File: config.mk
export PLATFORM = ihp-sg13g2
export DESIGN_NAME = pic_priority_arbiter
export DESIGN_NICKNAME = d
export VERILOG_FILES = /design/src/rtl/pic_priority_arbiter.sv
export SDC_FILE = /design/constraint.sdc
export NUM_CORES = 1
export LEC_CHECK = 0
export ABC_CLOCK_PERIOD_IN_PS = 4900
export BUFFER_PORTS_ARGS = -buffer_cell sg13g2_buf_4
export CAP_MARGIN = 20
export CELL_PAD_IN_SITES_DETAIL_PLACEMENT = 1
export CELL_PAD_IN_SITES_GLOBAL_PLACEMENT = 2
export CORE_ASPECT_RATIO = 2
export CORE_UTILIZATION = 41
export DETAILED_ROUTE_END_ITERATION = 6
export GPL_TIMING_DRIVEN = 0
export PLACE_DENSITY = 0.87
export SYNTH_ARGS = -nofsm -noshare
export SYNTH_HDL_FRONTEND = slang
export SYNTH_SLANG_ARGS = --single-unit
File: constraint.sdc
create_clock -name clk -period 4.9 [get_ports clk]
set_input_delay 0.245 -clock clk [delete_from_list [all_inputs] [get_ports clk]]
set_output_delay 0.245 -clock clk [all_outputs]
set_load 0.05 [all_outputs]
File: src/rtl/pic_priority_arbiter.sv
// rtl/pic_priority_arbiter.sv - 8259 PIC request/in-service arbiter with fixed or rotating priority
//
// Holds IRR and ISR. Picks the highest-priority unmasked request in the rotated
// order base+1 .. base (mod 8). Raises a registered interrupt when that request
// outranks everything in service. Commits the winner to ISR on latch_in_service.
//
// Ports:
//   clk, reset_n             clock, asynchronous active-low reset
//   init_clear               ICW1 pulse, synchronous re-initialisation
//   level_edge_triggered     1 = level-sensitive IRR, 0 = rising-edge IRR
//   irq_request, int_mask    raw IR lines and the request mask
//   latch_in_service         commit the current winner to ISR
//   end_of_ack_seq           end of acknowledge; drives automatic EOI
//   auto_eoi_config          automatic EOI enable
//   rotate_on_aeoi           rotate on automatic EOI
//   eoi, rotate_on_eoi       ISR bits to clear, optionally rotating
//   set_priority             load priority_level as the lowest priority
//   interrupt                registered request towards the CPU side
//   irr, isr                 request and in-service registers
//   highest_level_in_service one-hot top-priority ISR bit
//   acknowledge_interrupt    one-hot level taken by the last latch (0 = spurious)
//   interrupt_id             binary index of that level, 7 on spurious

module pic_priority_arbiter #(
   parameter int NUM_IRQ = 8
) (
   input  logic               clk,
   input  logic               reset_n,
   input  logic               init_clear,
   input  logic               level_edge_triggered,
   input  logic [NUM_IRQ-1:0] irq_request,
   input  logic [NUM_IRQ-1:0] int_mask,
   input  logic               latch_in_service,
   input  logic               end_of_ack_seq,
   input  logic               auto_eoi_config,
   input  logic               rotate_on_aeoi,
   input  logic [NUM_IRQ-1:0] eoi,
   input  logic               rotate_on_eoi,
   input  logic               set_priority,
   input  logic [2:0]         priority_level,
   output logic               interrupt,
   output logic [NUM_IRQ-1:0] irr,
   output logic [NUM_IRQ-1:0] isr,
   output logic [NUM_IRQ-1:0] highest_level_in_service,
   output logic [NUM_IRQ-1:0] acknowledge_interrupt,
   output logic [2:0]         interrupt_id
);

   typedef struct packed {
      logic       found;
      logic [2:0] idx;
   } pick_t;

   // Walks the rotated order starting just above the lowest-priority level.
   function automatic pick_t pick_highest(input logic [NUM_IRQ-1:0] v,
                                          input logic [2:0] lowest);
      pick_t      p;
      logic [2:0] pos;
      p.found = 1'b0;
      p.idx   = 3'd7;
      for (int k = 0; k < NUM_IRQ; k++) begin
         pos = lowest + 3'(k) + 3'd1;
         if (!p.found && v[pos]) begin
            p.found = 1'b1;
            p.idx   = pos;
         end
      end
      return p;
   endfunction

   function automatic logic [2:0] lowest_set(input logic [NUM_IRQ-1:0] v);
      logic [2:0] idx;
      idx = 3'd0;
      for (int i = NUM_IRQ - 1; i >= 0; i--) begin
         if (v[i]) idx = 3'(i);
      end
      return idx;
   endfunction

   logic [NUM_IRQ-1:0] irq_prev;
   logic [2:0]         base;

   logic [NUM_IRQ-1:0] candidate;
   pick_t              win;
   pick_t              svc;
   logic [2:0]         win_rank;
   logic [2:0]         svc_rank;
   logic               interrupt_next;
   logic [NUM_IRQ-1:0] latched;
   logic [NUM_IRQ-1:0] aeoi_clear;
   logic [NUM_IRQ-1:0] isr_next;
   logic [NUM_IRQ-1:0] irr_next;
   logic [2:0]         base_next;

   always_comb begin
      candidate = irr & ~int_mask;
      win       = pick_highest(candidate, base);
      svc       = pick_highest(isr, base);

      // Rank 0 is the highest priority in the current rotation.
      win_rank  = win.idx - base - 3'd1;
      svc_rank  = svc.idx - base - 3'd1;

      // Fully nested: only a strictly higher rank than the top in-service level interrupts.
      interrupt_next = win.found && (!svc.found || (win_rank < svc_rank));

      latched    = (latch_in_service && win.found) ? (NUM_IRQ'(1) << win.idx) : '0;
      aeoi_clear = (end_of_ack_seq && auto_eoi_config) ? acknowledge_interrupt : '0;

      // The latched bit is OR-ed last so a same-cycle EOI cannot cancel it.
      isr_next = (isr & ~eoi & ~aeoi_clear) | latched;

      // In edge mode a fresh rising edge re-arms the bit even while it is being latched.
      if (level_edge_triggered) begin
         irr_next = irq_request;
      end else begin
         irr_next = (irq_request & ~irq_prev) | (irr & irq_request & ~latched);
      end

      // Precedence: EOI rotation, then automatic-EOI rotation, then set_priority.
      base_next = base;
      if (rotate_on_eoi && (|eoi)) base_next = lowest_set(eoi);
      if (rotate_on_aeoi && (|aeoi_clear)) base_next = lowest_set(aeoi_clear);
      if (set_priority) base_next = priority_level;

      highest_level_in_service = svc.found ? (NUM_IRQ'(1) << svc.idx) : '0;
   end

   always_ff @(posedge clk or negedge reset_n) begin
      if (!reset_n) begin
         irr                   <= '0;
         isr                   <= '0;
         irq_prev              <= '0;
         acknowledge_interrupt <= '0;
         interrupt             <= 1'b0;
         interrupt_id          <= 3'd7;
         base                  <= 3'd7;
      end else if (init_clear) begin
         irr                   <= '0;
         isr                   <= '0;
         irq_prev              <= '0;
         acknowledge_interrupt <= '0;
         interrupt             <= 1'b0;
         interrupt_id          <= 3'd7;
         base                  <= 3'd7;
      end else begin
         irr       <= irr_next;
         isr       <= isr_next;
         irq_prev  <= irq_request;
         interrupt <= interrupt_next;
         base      <= base_next;
         if (latch_in_service) begin
            acknowledge_interrupt <= latched;
            interrupt_id          <= win.found ? win.idx : 3'd7;
         end
      end
   end

endmodule

-- Word-level counts from Yosys, hierarchy flattened
Cells that the tools add are included.
- bits in registers: 39
- input port bits: 37
- output and inout bits: 36
- logic and storage cells: 169
- $add $sub $neg: 18
- magnitude comparators: 9
- shift operators: 2
- muxes and demuxes: 81
- bitwise operators: 13
- reduce and logical (&&, ||, !) cells: 39
- operators with widths (kind ; count):
    8-bit 2-to-1 mux ; 9
    3-bit 2-to-1 mux ; 23
    4-bit 2-to-1 mux ; 16
    8-bit bitwise AND ; 6
    1-bit binary-select mux with 3-bit select ; 16
    8-bit NOT ; 5
    3-bit by 4-bit < comparator with 1-bit output (second input constant) ; 8
    3-bit by 1-bit adder with 3-bit output (second input constant) ; 8
    1-bit logical AND ; 19
    1-bit 2-to-1 mux ; 17
    8-bit bitwise OR ; 2
    8-bit OR reduction ; 2
    1-bit by 3-bit << shifter with 8-bit output (first input constant) ; 2
    1-bit zero test ; 15
    3-bit adder (second input constant) ; 4
    3-bit by 2-bit adder with 3-bit output (second input constant) ; 2
    3-bit by 1-bit subtractor with 3-bit output (second input constant) ; 2
    3-bit subtractor ; 2
    4-bit nonzero test ; 1
    3-bit < comparator ; 1
    2-bit nonzero test ; 1
    1-bit logical OR ; 1

-- Longest topological paths before layout
Gate-level depths: netlist of run 1.
- word-level depth: 33
- mapped depth: 16

-- Worst setup path before layout of run 1
Ideal clock, no wire load.
- path type: reg-to-output
- start: register isr[1]
- end: output highest_level_in_service[7]
- arrival: 2.114 ns
- required time: 4.655 ns
- path slack: 2.541 ns
- stages on the path, launching flop included: 12
- path buffers: 3
- cell sequence: dfrbpq_1 > buf_2 > mux4_1 > mux2_1 > buf_1 > nor4_2 > or2_1 > buf_1 > nor3_1 > a21oi_1 > nand2b_1 > nor3_1
- cells in the longest elaborated chain, start to end: 26
- elaborated cells on any way between the ends: 40
- classes of those cells: 1 x shift; 25 x mux; 14 x reduce/logical
- ends and longest elaborated chain (element ; line ; text):
    from (decl) ; 43 ; output logic [NUM_IRQ-1:0] isr,
    from (signal assigned) ; 148 ; isr <= isr_next;
    1-bit binary-select mux with 3-bit select ; 63 ; if (!p.found && v[pos]) begin
    1-bit 2-to-1 mux (not written as such) ; 63 ;
    4-bit 2-to-1 mux ; 63 ;
    1-bit zero test ; 63 ;
    1-bit logical AND ; 63 ;
    4-bit 2-to-1 mux ; 63 ;
    1-bit zero test ; 63 ;
    1-bit logical AND ; 63 ;
    [10 not listed] ; n/a ;
    1-bit zero test ; 63 ;
    1-bit logical AND ; 63 ;
    4-bit 2-to-1 mux ; 63 ;
    1-bit zero test ; 63 ;
    1-bit logical AND ; 63 ;
    4-bit 2-to-1 mux * ; 63 ;
    1-bit by 3-bit << shifter with 8-bit output ; 126 ; highest_level_in_service = svc.found ? (NUM_IRQ'(1) << svc.idx) : '0;
    8-bit 2-to-1 mux * ; 126 ;
    to (decl) ; 44 ; output logic [NUM_IRQ-1:0] highest_level_in_service,
Mark *: on every way between the ends. The rest lies on a longest branch, timed or not. The select of a mux whose other input is x is not followed.

-- Final worst setup path of run 1
- start: register base[1]
- end: output highest_level_in_service[7]
- cells in the longest elaborated chain, start to end: 27
- elaborated cells on any way between the ends: 54
- classes of those cells: 14 x add/sub; 1 x shift; 25 x mux; 14 x reduce/logical
- ends and longest elaborated chain (element ; line ; text):
    from (decl) ; 81 ; logic [2:0] base;
    from (signal assigned) ; 151 ; base <= base_next;
    branches (longest 24 deep; another with 3-bit by 1-bit adder with 3-bit output) ; n/a ;
    4-bit 2-to-1 mux * ; 63 ;
    1-bit by 3-bit << shifter with 8-bit output ; 126 ;
    8-bit 2-to-1 mux * ; 126 ;
Every way passes the cells marked *. The select of a mux whose other input is x is not followed.

==> results of run 1 <==
[kinds of logic (layout without fill, tap and decap cells)]
kind of cell	count (synthesis)	after routing	share of synthesized area, %
AOI/OAI and AO/OA	119	119	15.91
and+or+nand+nor	230	230	28.04
buffers and inverters	62	177	7.112
DFF	39	39	25.47
xor gates and xnor gates	5	5	0.9676
muxes	62	62	22.50
[worst min-delay path by stage]
stage                                  endpoint  slack [ps]                   startpoint  cells after the start
floorplan           interrupt_id[0]$_DFFE_PN1P_         280  interrupt_id[0]$_DFFE_PN1P_                      2
global placement    interrupt_id[0]$_DFFE_PN1P_         290  interrupt_id[0]$_DFFE_PN1P_                      2
detailed placement  interrupt_id[0]$_DFFE_PN1P_         320  interrupt_id[0]$_DFFE_PN1P_                      2
CTS                       irq_prev[1]$_DFF_PN0_         230               irq_request[1]                      2
global route              irq_prev[4]$_DFF_PN0_         220               irq_request[4]                      2
finish                    irq_prev[4]$_DFF_PN0_         230               irq_request[4]                      2
[synth_stat cells]
cell type | count | area [um2]
xnor2_1 | 5 | 72.58
mux4_1 | 28 | 1067
nand3b_1 | 4 | 50.80
inv_1 | 19 | 103.4
nor2b_2 | 5 | 63.50
nand2b_1 | 28 | 254.0
nor4_2 | 4 | 87.09
inv_2 | 1 | 7.258
a21oi_1 | 58 | 526.2
nand2_1 | 42 | 304.8
nor2_1 | 43 | 312.1
nand4_1 | 4 | 43.55
or2_1 | 6 | 54.43
or4_1 | 1 | 14.52
buf_16 | 1 | 45.36
a22oi_1 | 12 | 130.2
and2_1 | 12 | 108.9
and4_1 | 1 | 14.52
nor3_2 | 1 | 16.33
buf_2 | 14 | 127.0
nor3_1 | 18 | 163.3
mux2_1 | 32 | 580.6
o21ai_1 | 29 | 263.1
a221oi_1 | 9 | 130.6
nor4_1 | 15 | 163.3
a21oi_2 | 2 | 29.03
mux2_2 | 2 | 39.92
buf_4 | 3 | 43.55
a21o_1 | 9 | 114.3
buf_8 | 2 | 47.17
nor2_2 | 1 | 10.89
buf_1 | 22 | 159.7
nor2b_1 | 28 | 254.0
or3_1 | 4 | 50.80
dfrbpq_1 | 39 | 1911
nand3_1 | 8 | 72.58
and3_1 | 5 | 63.50
[worst max-delay path, stage by stage, from the launching register on]
cell,delay (ps)
dfrbpq_1,180
buf_8,80
buf_16,60
buf_1,210
buf_2,190
buf_1,250
buf_1,190
buf_1,260
nor2b_1,80
o21ai_1,50
nand3_1,180
a21oi_1,120
o21ai_1,80
a221oi_1,220
a21oi_1,160
or2_1,130
buf_1,110
nor3_1,130
buf_4,160
[registers in the layout, indices dropped and copies added, names as in the netlist]
name and cells:
base 3, interrupt_id 3, irr 8, isr 8, acknowledge_interrupt 8, irq_prev 8
interrupt 1
[metrics by stage]
step | worst slack, ps | hold slack, ps | area (um2) | power (mW)
after global routing | 1422 | 221.4 | 8989 | 1.291
after CTS | 1660 | 225.4 | 8989 | 1.237
after floorplan | 2541 | 277.7 | 7501 | 0.8445
after global placement | 2338 | 289.6 | 8517 | 0.9927
final | 1638 | 233.1 | 8989 | 1.236
after detailed placement | 1783 | 317.7 | 8771 | 1.016
[cell type report]
cell class	instances	area (um2)
plain buffers	42	422.8
multi-input cells	416	5057
repair buffers	105	1270
clock inverters	1	5.443
inverters	20	110.7
clock buffers	9	212.3
flip-flops and latches	39	1911
fillers	1289	8974
[where the power goes]
part           internal (mW)  switching (mW)
combinational          0.231           0.307
sequential             0.464          0.0129
clock                  0.135          0.0858
[routing by layer]
layer | global-route usage [%] | up-vias | routed length (um)
Metal1 | - | 2162 | -
Metal2 | 32.32 | 2169 | 13090
Metal3 | 11.45 | 225 | 7289
Metal4 | 1.437 | 0 | 2063
Metal5 | 0 | - | 0
[layout by cell type (no fill, tap or decap), types with 11 or more instances in the layout]
cell	count
nand2b_1	28
and2_1	12
buf_4	73
mux4_1	28
buf_2	14
mux2_1	32
nor2b_1	28
nand2_1	42
nor2_1	43
buf_8	11
a22oi_1	12
inv_1	20
buf_1	57
a21oi_1	58
o21ai_1	29
dfrbpq_1	39
nor3_1	18
nor4_1	15
==> impl_results.md, run 1 <==
- R2r startpoint: base[0]$_DFFE_PN1P_
- Seq/Total Area, Yosys: 25.47%
- GPL Wtd Cong: 0.5138
- R2R Setup Slk: ~1700 ps
- Post-route DRC: 0
- Status: complete, no violations
- Die W: 130.6 um
- DRT antenna net count: 0
- Pwr Density: 137.5 mW/mm2
- GRT Resource Usage Total: approximately a tenth
- Syn_nets: approximately 550
- Hold Vio Cnt, Final: 0
- Resized cells post-CTS: 0
- Ys Warns: 1
- Unrepaired setup endpoints after global routing: false
- Skew final: about 3.5 ps
- Class of the most critical hold timing path: in2reg
- Antenna fix cells: 0
- Largest net degree at the start of global routing: 9
- Cells after synthesis: 517
- Peak Freq: 306.5 MHz
- Vias in the first global route: 4519
- Max-slew violations: 0
- Layout Nets: 670
- Clock buffer depth: 2
- Minimum clock period: 3262 ps
- Critical path arrival: 3020 ps
- Number of antenna violations at the first check in global routing: 0
- Per-cell routed wire length: between 30 and 40 um
- Mapped Avg Cell Area: 14.51 um2
- Fin crit share: 66.58%
- DR pass1 iterations: 4
- Htree depth: 3
- HPWL Detailed: 19330 um
- Critical Path Sink Type: output pin
- Setup TNS: 0 ps
- Worst Setup Start Kind: flop
- IO Count: 73
- Cell Area, Synth: between 0.007 and 0.008 mm2
- CP endpoint: highest_level_in_service[7]
- Max-fanout violation count: 0
- Setup bufs post-CTS: 0
- CP startpoint: base[1]$_DFFE_PN1P_
- Worst-Margin Slew: 396.6 ps
- Max IR drop VDD: 0.001316 V
- Leakage: around 550 nW
- Via density: 7.209
- Tapcell Cnt: 0
- DIE AREA: 0.02956 mm2
- Clock Latency Late Sink: 170 ps
- CTS Buf Count: 9
- Max cap viols: 0
- Synth cell types: 37
- Initial drt markers: between 300 and 400
- Grt total ovfl: 0
- Chip Height: 226.3 um
- Via count: 4556
- Worst EP required: approximately 4700 ps
- Crit Path Category: reg2out
- CTS Hold Bufs: 0
- Total placed cells including tap cells: 622
- Share of layout cells above drive strength 1: 18.20%
- CORE AREA: 0.01796 mm2
- # setup viols final: 0
- Reg2reg path depth: 14
- Non-filler cells, final: 632
- Max FO, Critical Path: 8
- Root buffer cell: buf_8
- Area grow syn2layout: 19.84%
- Clock-pin slew on the worst setup and hold paths: 30 ps
- Initial Util: 41.76%
- Clock sink count: 39
- Slew Limit Headroom: 84.18%
- First-pass GRT wire length: 33810 um
- Drt total wl: 22440 um
- Synth Register Bits: 39
- Worst r2r dst: irr[2]$_DFF_PN0_
- I/O Buffers: 70
- Util after Layout: 50.04%
- # rows: 50
- CTS tree: built
(Power assumes the default switching activity.)
==> run 2, diff against run 1 <==
ABC_CLOCK_PERIOD_IN_PS = 3400   (was 4900)
CORE_UTILIZATION = 38   (was 41)
PLACE_DENSITY = 0.81   (was 0.87)
clock period = 3.4 ns   (was 4.9 ns; I/O delays follow)
==> impl_results.md, run 2 (synthesis results as in run 1) <==
- DRT antenna net count: 0 (unchanged)
- Die W: 134.3 um (+2.8%)
- Grt total ovfl: 0 (unchanged)
- DIE AREA: 0.03140 mm2 (+6.2%)
- IO Count: 73 (unchanged)
- Max-slew violations: 0 (unchanged)
- Hold path endpoint: irq_prev[3]$_DFF_PN0_
- Commonest non-fill, non-tap cell in the layout: buf_4
- Via density: 7.227 (+0.26%)
- Leakage: 645.4 nW (+17%)
- Tapcell Cnt: 0 (unchanged)
- I/O Buffers: 70 (unchanged)
- CTS Buf Count: 9 (unchanged)
- Worst r2r dst: interrupt$_DFF_PN0_
- Per-cell routed wire length: 37.04 um (+4.3%)
- Initial drt markers: 336 (-6.4%)
- CORE AREA: 0.01944 mm2 (+8.2%)
- Largest net degree at the start of global routing: 9 (unchanged)
- # rows: 52 (+4.0%)
- Worst EP required: 3230 ps (-1430 ps)
- Reg2reg path depth: 15 (+1)
- Total placed cells including tap cells: 623 (+0.16%)
- Worst Path Buf+Inv: 9 (unchanged)
- CP top delay family: buffers and inverters
- Fin crit share: between 90% and 100%
- Peak Freq: between 300 and 400 MHz
- Crit-path cells: buf_8 -> buf_16 -> buf_1 -> buf_2 -> buf_1 -> buf_1 -> buf_1 -> nand2_1 -> nand2_1 -> a21oi_1 -> nor3_1 -> o21ai_1 -> a221oi_1 -> a21oi_1 -> or2_1 -> buf_1 -> nor3_1 -> buf_4
- FILL cells: 1397 (+8.4%)
- Fin area: 0.008998 mm2 (+0.10%)
- Most frequent cells in the layout: 73 x buf_4, 58 x a21oi_1, 57 x buf_1
- Minimum clock period: 3082 ps
- Worst slack, placed: 208.8 ps (-1574 ps)
- Max cap viols: 0 (unchanged)
- First-pass GRT wire length: 34700 um (+2.6%)
- Critical Path Slowest Stage Cell: buf_1
- Critical path arrival: 2910 ps (-110 ps)
- Root buffer cell: buf_8
- Clock-pin slew on the worst setup and hold paths: 30 ps (about the same)
- Worst Setup Start Kind: flop
- Worst Slack Setup Final: 317.9 ps (-1320 ps)
- FF+latch area: 0.001911 mm2 (unchanged)
- Share of layout cells above drive strength 1: 18.33% (+0.13 points)
- DR pass1 iterations: 5 (+1)
- Max IR drop VDD: 0.002469 V (+88%)
- Dpl cell area: 0.008778 mm2 (about the same)
- Util after Layout: 46.29% (-3.7 points)
- Status: complete, no violations
- Setup TNS: 0 ps (unchanged)
- Worst Hold Margin: 159.8 ps (-73.39 ps)
- GPL Wtd Cong: 0.5307 (+3.3%)
- Crit-path most repeated cell: buf_1
- CTS tree: built
- Number of antenna violations at the first check in global routing: 0 (unchanged)
- GRT Resource Usage Total: 10.33% (-0.20 points)
- Clock Latency Late Sink: 170 ps (about the same)
- Max FO, Critical Path: 8 (unchanged)
- Multi-input gate area: 0.005057 mm2 (unchanged)
- Clock sink count: 39 (unchanged)
- Unrepaired setup endpoints after global routing: false
- Htree depth: 3 (unchanged)
- Hold Crit Start: irq_request[3]
- Chip Height: 233.7 um (+3.3%)
- Levels on crit path: 18 (unchanged)
- Pwr Density: 199.7 mW/mm2 (+45%)
- Vias in the first global route: 4477 (-0.93%)
- Non-filler cells, final: 633 (+0.16%)
- Area grow syn2layout: 19.96%
- Class of the most critical hold timing path: in2reg
- R2r startpoint: base[0]$_DFFE_PN1P_
- Skew final: 5.017 ps (+1.543 ps)
- WHS Path Cells: 2 (unchanged)
- Worst-Margin Slew: 383.3 ps (-13.37 ps)
- Crit-path max cell delay: 260 ps (about the same)
- Max-fanout violation count: 0 (unchanged)
- Hold Vio Cnt, Final: 0 (unchanged)
- Critical Path Sink Type: output pin
- Antenna fix cells: 0 (unchanged)
- R2R Setup Slk: 340 ps (-1380 ps)
- Initial Util: 38.59% (-3.2 points)
- Drt total wl: 23450 um (+4.5%)
- CTS Hold Bufs: 0 (unchanged)
- Slew Limit Headroom: 84.71% (+0.53 points)
- Post-route DRC: 0 (unchanged)
- Crit Path Category: reg2out
- Clock buffer depth: 2 (unchanged)
- # setup viols final: 0 (unchanged)
- Layout Nets: 671 (+0.15%)
- Via count: 4575 (+0.42%)
- HPWL Detailed: 20230 um (+4.7%)
- Pwr Total: 1.797 mW (+45%)
## run 2: cell count changes in the layout (fill, tap and decap cells not counted)
cell | before | now
buf_2 | 14 | 15
## run 2: final cells by class
type                            instances  share of cell area, %
Multi-Input combinational cell        416                  56.20
Sequential cell                        39                  21.23
Timing Repair Buffer                  106                  14.22
Buffer                                 42                  4.699
Clock buffer                            9                  2.359
Inverter                               20                  1.230
Clock inverter                          1                0.06050
## run 2: metal layers
layer	wire length, um	track usage (%)	up-vias
Metal5	0	0	-
Metal4	1864	0.7432	0
Metal3	7886	11.63	201
Metal2	13700	31.14	2208
Metal1	-	-	2166
## run 2: worst max path at each step
stage / end / from
5_1_grt: highest_level_in_service[7] / base[1]$_DFFE_PN1P_
3_5_place_dp: irr[3]$_DFF_PN0_ / base[0]$_DFFE_PN1P_
2_1_floorplan: highest_level_in_service[7] / isr[1]$_DFF_PN0_
3_3_place_gp: interrupt$_DFF_PN0_ / base[0]$_DFFE_PN1P_
4_1_cts: highest_level_in_service[7] / base[0]$_DFFE_PN1P_
6_report: highest_level_in_service[7] / base[1]$_DFFE_PN1P_
## run 2: what timing repair did
action                                  4_1_cts  5_1_grt
resized for setup                             0        1
setup buffers                                 0        0
endpoints found under the setup margin        0        2
## run 2: power breakdown
group / total, mW / internal, mW / switching, mW
registers: 0.687 / 0.668 / 0.0187
clock network: 0.323 / 0.195 / 0.127
logic: 0.787 / 0.333 / 0.454
total: 1.80 / 1.20 / 0.600
## run 2: worst reg2reg max path, delay by kind of cell (launching register included)
family,cells,stage delay (ps)
compound gates,3,630
flops,1,190
simple gates,4,500
buf+inv,5,970
mux,3,610
==> run 3, diff against run 2 <==
CAP_MARGIN = unset   (was 20)
PLACE_DENSITY = 0.92   (was 0.81)
==> impl_results.md, run 3 (synthesis results as in run 1) <==
- Status: complete, no violations
- Metal3 wire len: 7518 um (-4.7%)
- R2R Setup Slk: 310 ps (-30 ps)
- Max-slew violations: 0 (unchanged)
- CORE AREA: 0.01944 mm2 (unchanged)
- Tapcell Cnt: 0 (unchanged)
- # rows: 52 (unchanged)
- Crit-path cells: buf_8 -> buf_16 -> buf_1 -> buf_2 -> buf_1 -> buf_1 -> buf_1 -> nand2_1 -> nand2_1 -> a21oi_1 -> nor3_1 -> o21ai_1 -> a221oi_1 -> a21oi_1 -> or2_1 -> buf_1 -> nor3_1 -> buf_4
- Setup bufs post-CTS: 0 (unchanged)
- Die W: 134.3 um (unchanged)
- CTS Buf Count: 9 (unchanged)
- Metal4 wire len: 2371 um (+27%)
- DIE AREA: 0.03140 mm2 (unchanged)
- Worst Setup Start Kind: flop
- Worst slack, placed: 257.3 ps (+48.43 ps)
- Crit-path max cell delay: 260 ps (about the same)
- Worst r2r dst: interrupt$_DFF_PN0_
- First-pass GRT wire length: 34340 um (-1.0%)
- Drt total wl: 22900 um (-2.4%)
- Internal power: 1.197 mW (about the same)
- Setup TNS: 0 ps (unchanged)
- Critical Path Slowest Stage Cell: buf_1
- Htree depth: 3 (unchanged)
- GRT Resource Usage Total: 10.02% (-0.30 points)
- I/O Buffers: 70 (unchanged)
- Slew Limit Headroom: 84.84% (+0.13 points)
- Area grow syn2layout: 19.96% (unchanged)
- DRT antenna net count: 0 (unchanged)
- Post-route DRC: 0 (unchanged)
- Chip Height: 233.7 um (unchanged)
- IO Count: 73 (unchanged)
- Share of layout cells above drive strength 1: 18.33% (unchanged)
- Dpl cell area: 0.008778 mm2 (unchanged)
- Number of antenna violations at the first check in global routing: 0 (unchanged)
- Reg2reg path depth: 19 (+4)
- Clock buffer depth: 2 (unchanged)
- Fin crit share: 91.18% (+0.53 points)
- Critical path arrival: 2930 ps (+20 ps)
- Hold Crit Start: irq_request[3]
- Max FO, Critical Path: 8 (unchanged)
- Most frequent cells in the layout: 73 x buf_4, 58 x a21oi_1, 57 x buf_1
- HPWL Detailed: 19680 um (-2.7%)
- Root buffer cell: buf_8
- CTS tree: built
- Clk pwr share: 17.7% (-0.3 points)
- Unrepaired setup endpoints after global routing: false
- Peak Freq: 322.6 MHz (-0.59%)
- Metal2 WL: 13000 um (-5.1%)
- Via count: 4590 (+0.33%)
- Crit-path most repeated cell: buf_1
- Seq pwr share: 38.7% (+0.5 points)
- Worst Slack Setup Final: 299.7 ps (-18.18 ps)
- Max-fanout violation count: 0 (unchanged)
- Initial Util: 38.59% (unchanged)
- Initial drt markers: 391 (+16%)
- Antenna fix cells: 0 (unchanged)
- CP top delay family: buffers and inverters
- FF+latch area: 0.001911 mm2 (unchanged)
- Fin area: 0.008998 mm2 (unchanged)
- Max Used Layer: Metal5
- Max IR drop VDD: 0.002489 V (+0.80%)
- Class of the most critical hold timing path: in2reg
- Per-cell routed wire length: 36.17 um (-2.4%)
- Via density: 7.251 (+0.33%)
- Minimum clock period: 3100 ps (+18.18 ps)
- Worst EP required: 3230 ps (about the same)
- Combinational fraction of design power: 43.6% (-0.2 points)
- Hold Vio Cnt, Final: 0 (unchanged)
- Hold path endpoint: irq_prev[3]$_DFF_PN0_
- Layout Nets: 671 (unchanged)
- GPL Wtd Cong: 0.5582 (+5.2%)
- Crit Path Category: reg2out
- Max cap viols: 0 (unchanged)
- Pwr Total: 1.781 mW (-0.91%)
- Non-filler cells, final: 633 (unchanged)
- Multi-input gate area: 0.005057 mm2 (unchanged)
- Grt total ovfl: 0 (unchanged)
- Clock Latency Late Sink: 170 ps (about the same)
- Leakage: 635.1 nW (-1.6%)
- Worst Path Buf+Inv: 9 (unchanged)
- R2r startpoint: base[1]$_DFFE_PN1P_
- Clock sink count: 39 (unchanged)
- Pwr Density: 197.9 mW/mm2 (-0.91%)
- Sw Share: 32.76% (-0.60 points)
- Clock-pin slew on the worst setup and hold paths: 30 ps (about the same)
- Resized cells post-CTS: 0 (unchanged)
- Worst-Margin Slew: 380.0 ps (-3.239 ps)
- DR pass1 iterations: 4 (-1)
- Largest net degree at the start of global routing: 9 (unchanged)
- Total placed cells including tap cells: 623 (unchanged)
- Net Switching: 583.4 uW (-2.7%)
- Skew final: 1.853 ps (-3.164 ps)
- WHS Path Cells: 2 (unchanged)
- Vias in the first global route: 4518 (+0.92%)
- Critical Path Sink Type: output pin
- Commonest non-fill, non-tap cell in the layout: buf_4
- # setup viols final: 0 (unchanged)
- FILL cells: 1435 (+2.7%)
- CTS Hold Bufs: 0 (unchanged)
## run 3: cell counts in the layout (fill, tap and decap cells not counted)
Identical to the previous run, type by type.
## run 3: power by group through the flow
stage	clock (mW)	combinational [mW]	sequential (mW)
floorplan	0	0.490	0.727
global placement	0	0.734	0.691
detailed placement	0	0.771	0.693
CTS	0.321	0.774	0.689
global route	0.337	0.833	0.692
finish	0.316	0.776	0.689
## run 3: per-stage QoR
stage               hold slack (ps)  util (%)
finish                        163.5     46.29
global route                  145.2     46.29
CTS                           149.3     46.28
detailed placement            304.5     45.16
global placement              291.8     43.82
floorplan                     229.4         -
## run 3: worst register-to-register path, stage by stage, from the launching register on
cell	delay [ps]
dfrbpq_1	200
buf_8	90
buf_16	70
buf_1	220
buf_2	180
buf_1	260
buf_1	200
buf_1	200
buf_2	160
buf_1	210
nand2_1	150
nor2_1	110
o21ai_1	80
nand4_1	80
a22oi_1	70
buf_1	150
a21o_1	150
xnor2_1	120
nor4_1	180
nor4_2	100
## run 3: worst max path at each step
stage,endpoint,cells after the start,startpoint,slack [ps]
final,highest_level_in_service[7],18,base[1]$_DFFE_PN1P_,300
after floorplan,highest_level_in_service[7],11,isr[1]$_DFF_PN0_,1120
after global routing,highest_level_in_service[7],18,base[1]$_DFFE_PN1P_,50
after CTS,highest_level_in_service[7],15,base[0]$_DFFE_PN1P_,230
after global placement,interrupt$_DFF_PN0_,13,base[1]$_DFFE_PN1P_,870
after detailed placement,irr[1]$_DFF_PN0_,15,base[0]$_DFFE_PN1P_,260
## run 3: area by class of cell
type                            instances  share of cell area, %
Inverter                               20                  1.230
Clock buffer                            9                  2.359
Multi-Input combinational cell        416                  56.20
Sequential cell                        39                  21.23
Clock inverter                          1                0.06050
Timing Repair Buffer                  106                  14.22
Buffer                                 42                  4.699
## run 3: routing by layer
layer   up-vias  GRT usage, %
Metal4        2         1.224
Metal2     2186         30.05
Metal3      241         11.03
Metal5        -             0
Metal1     2161             -
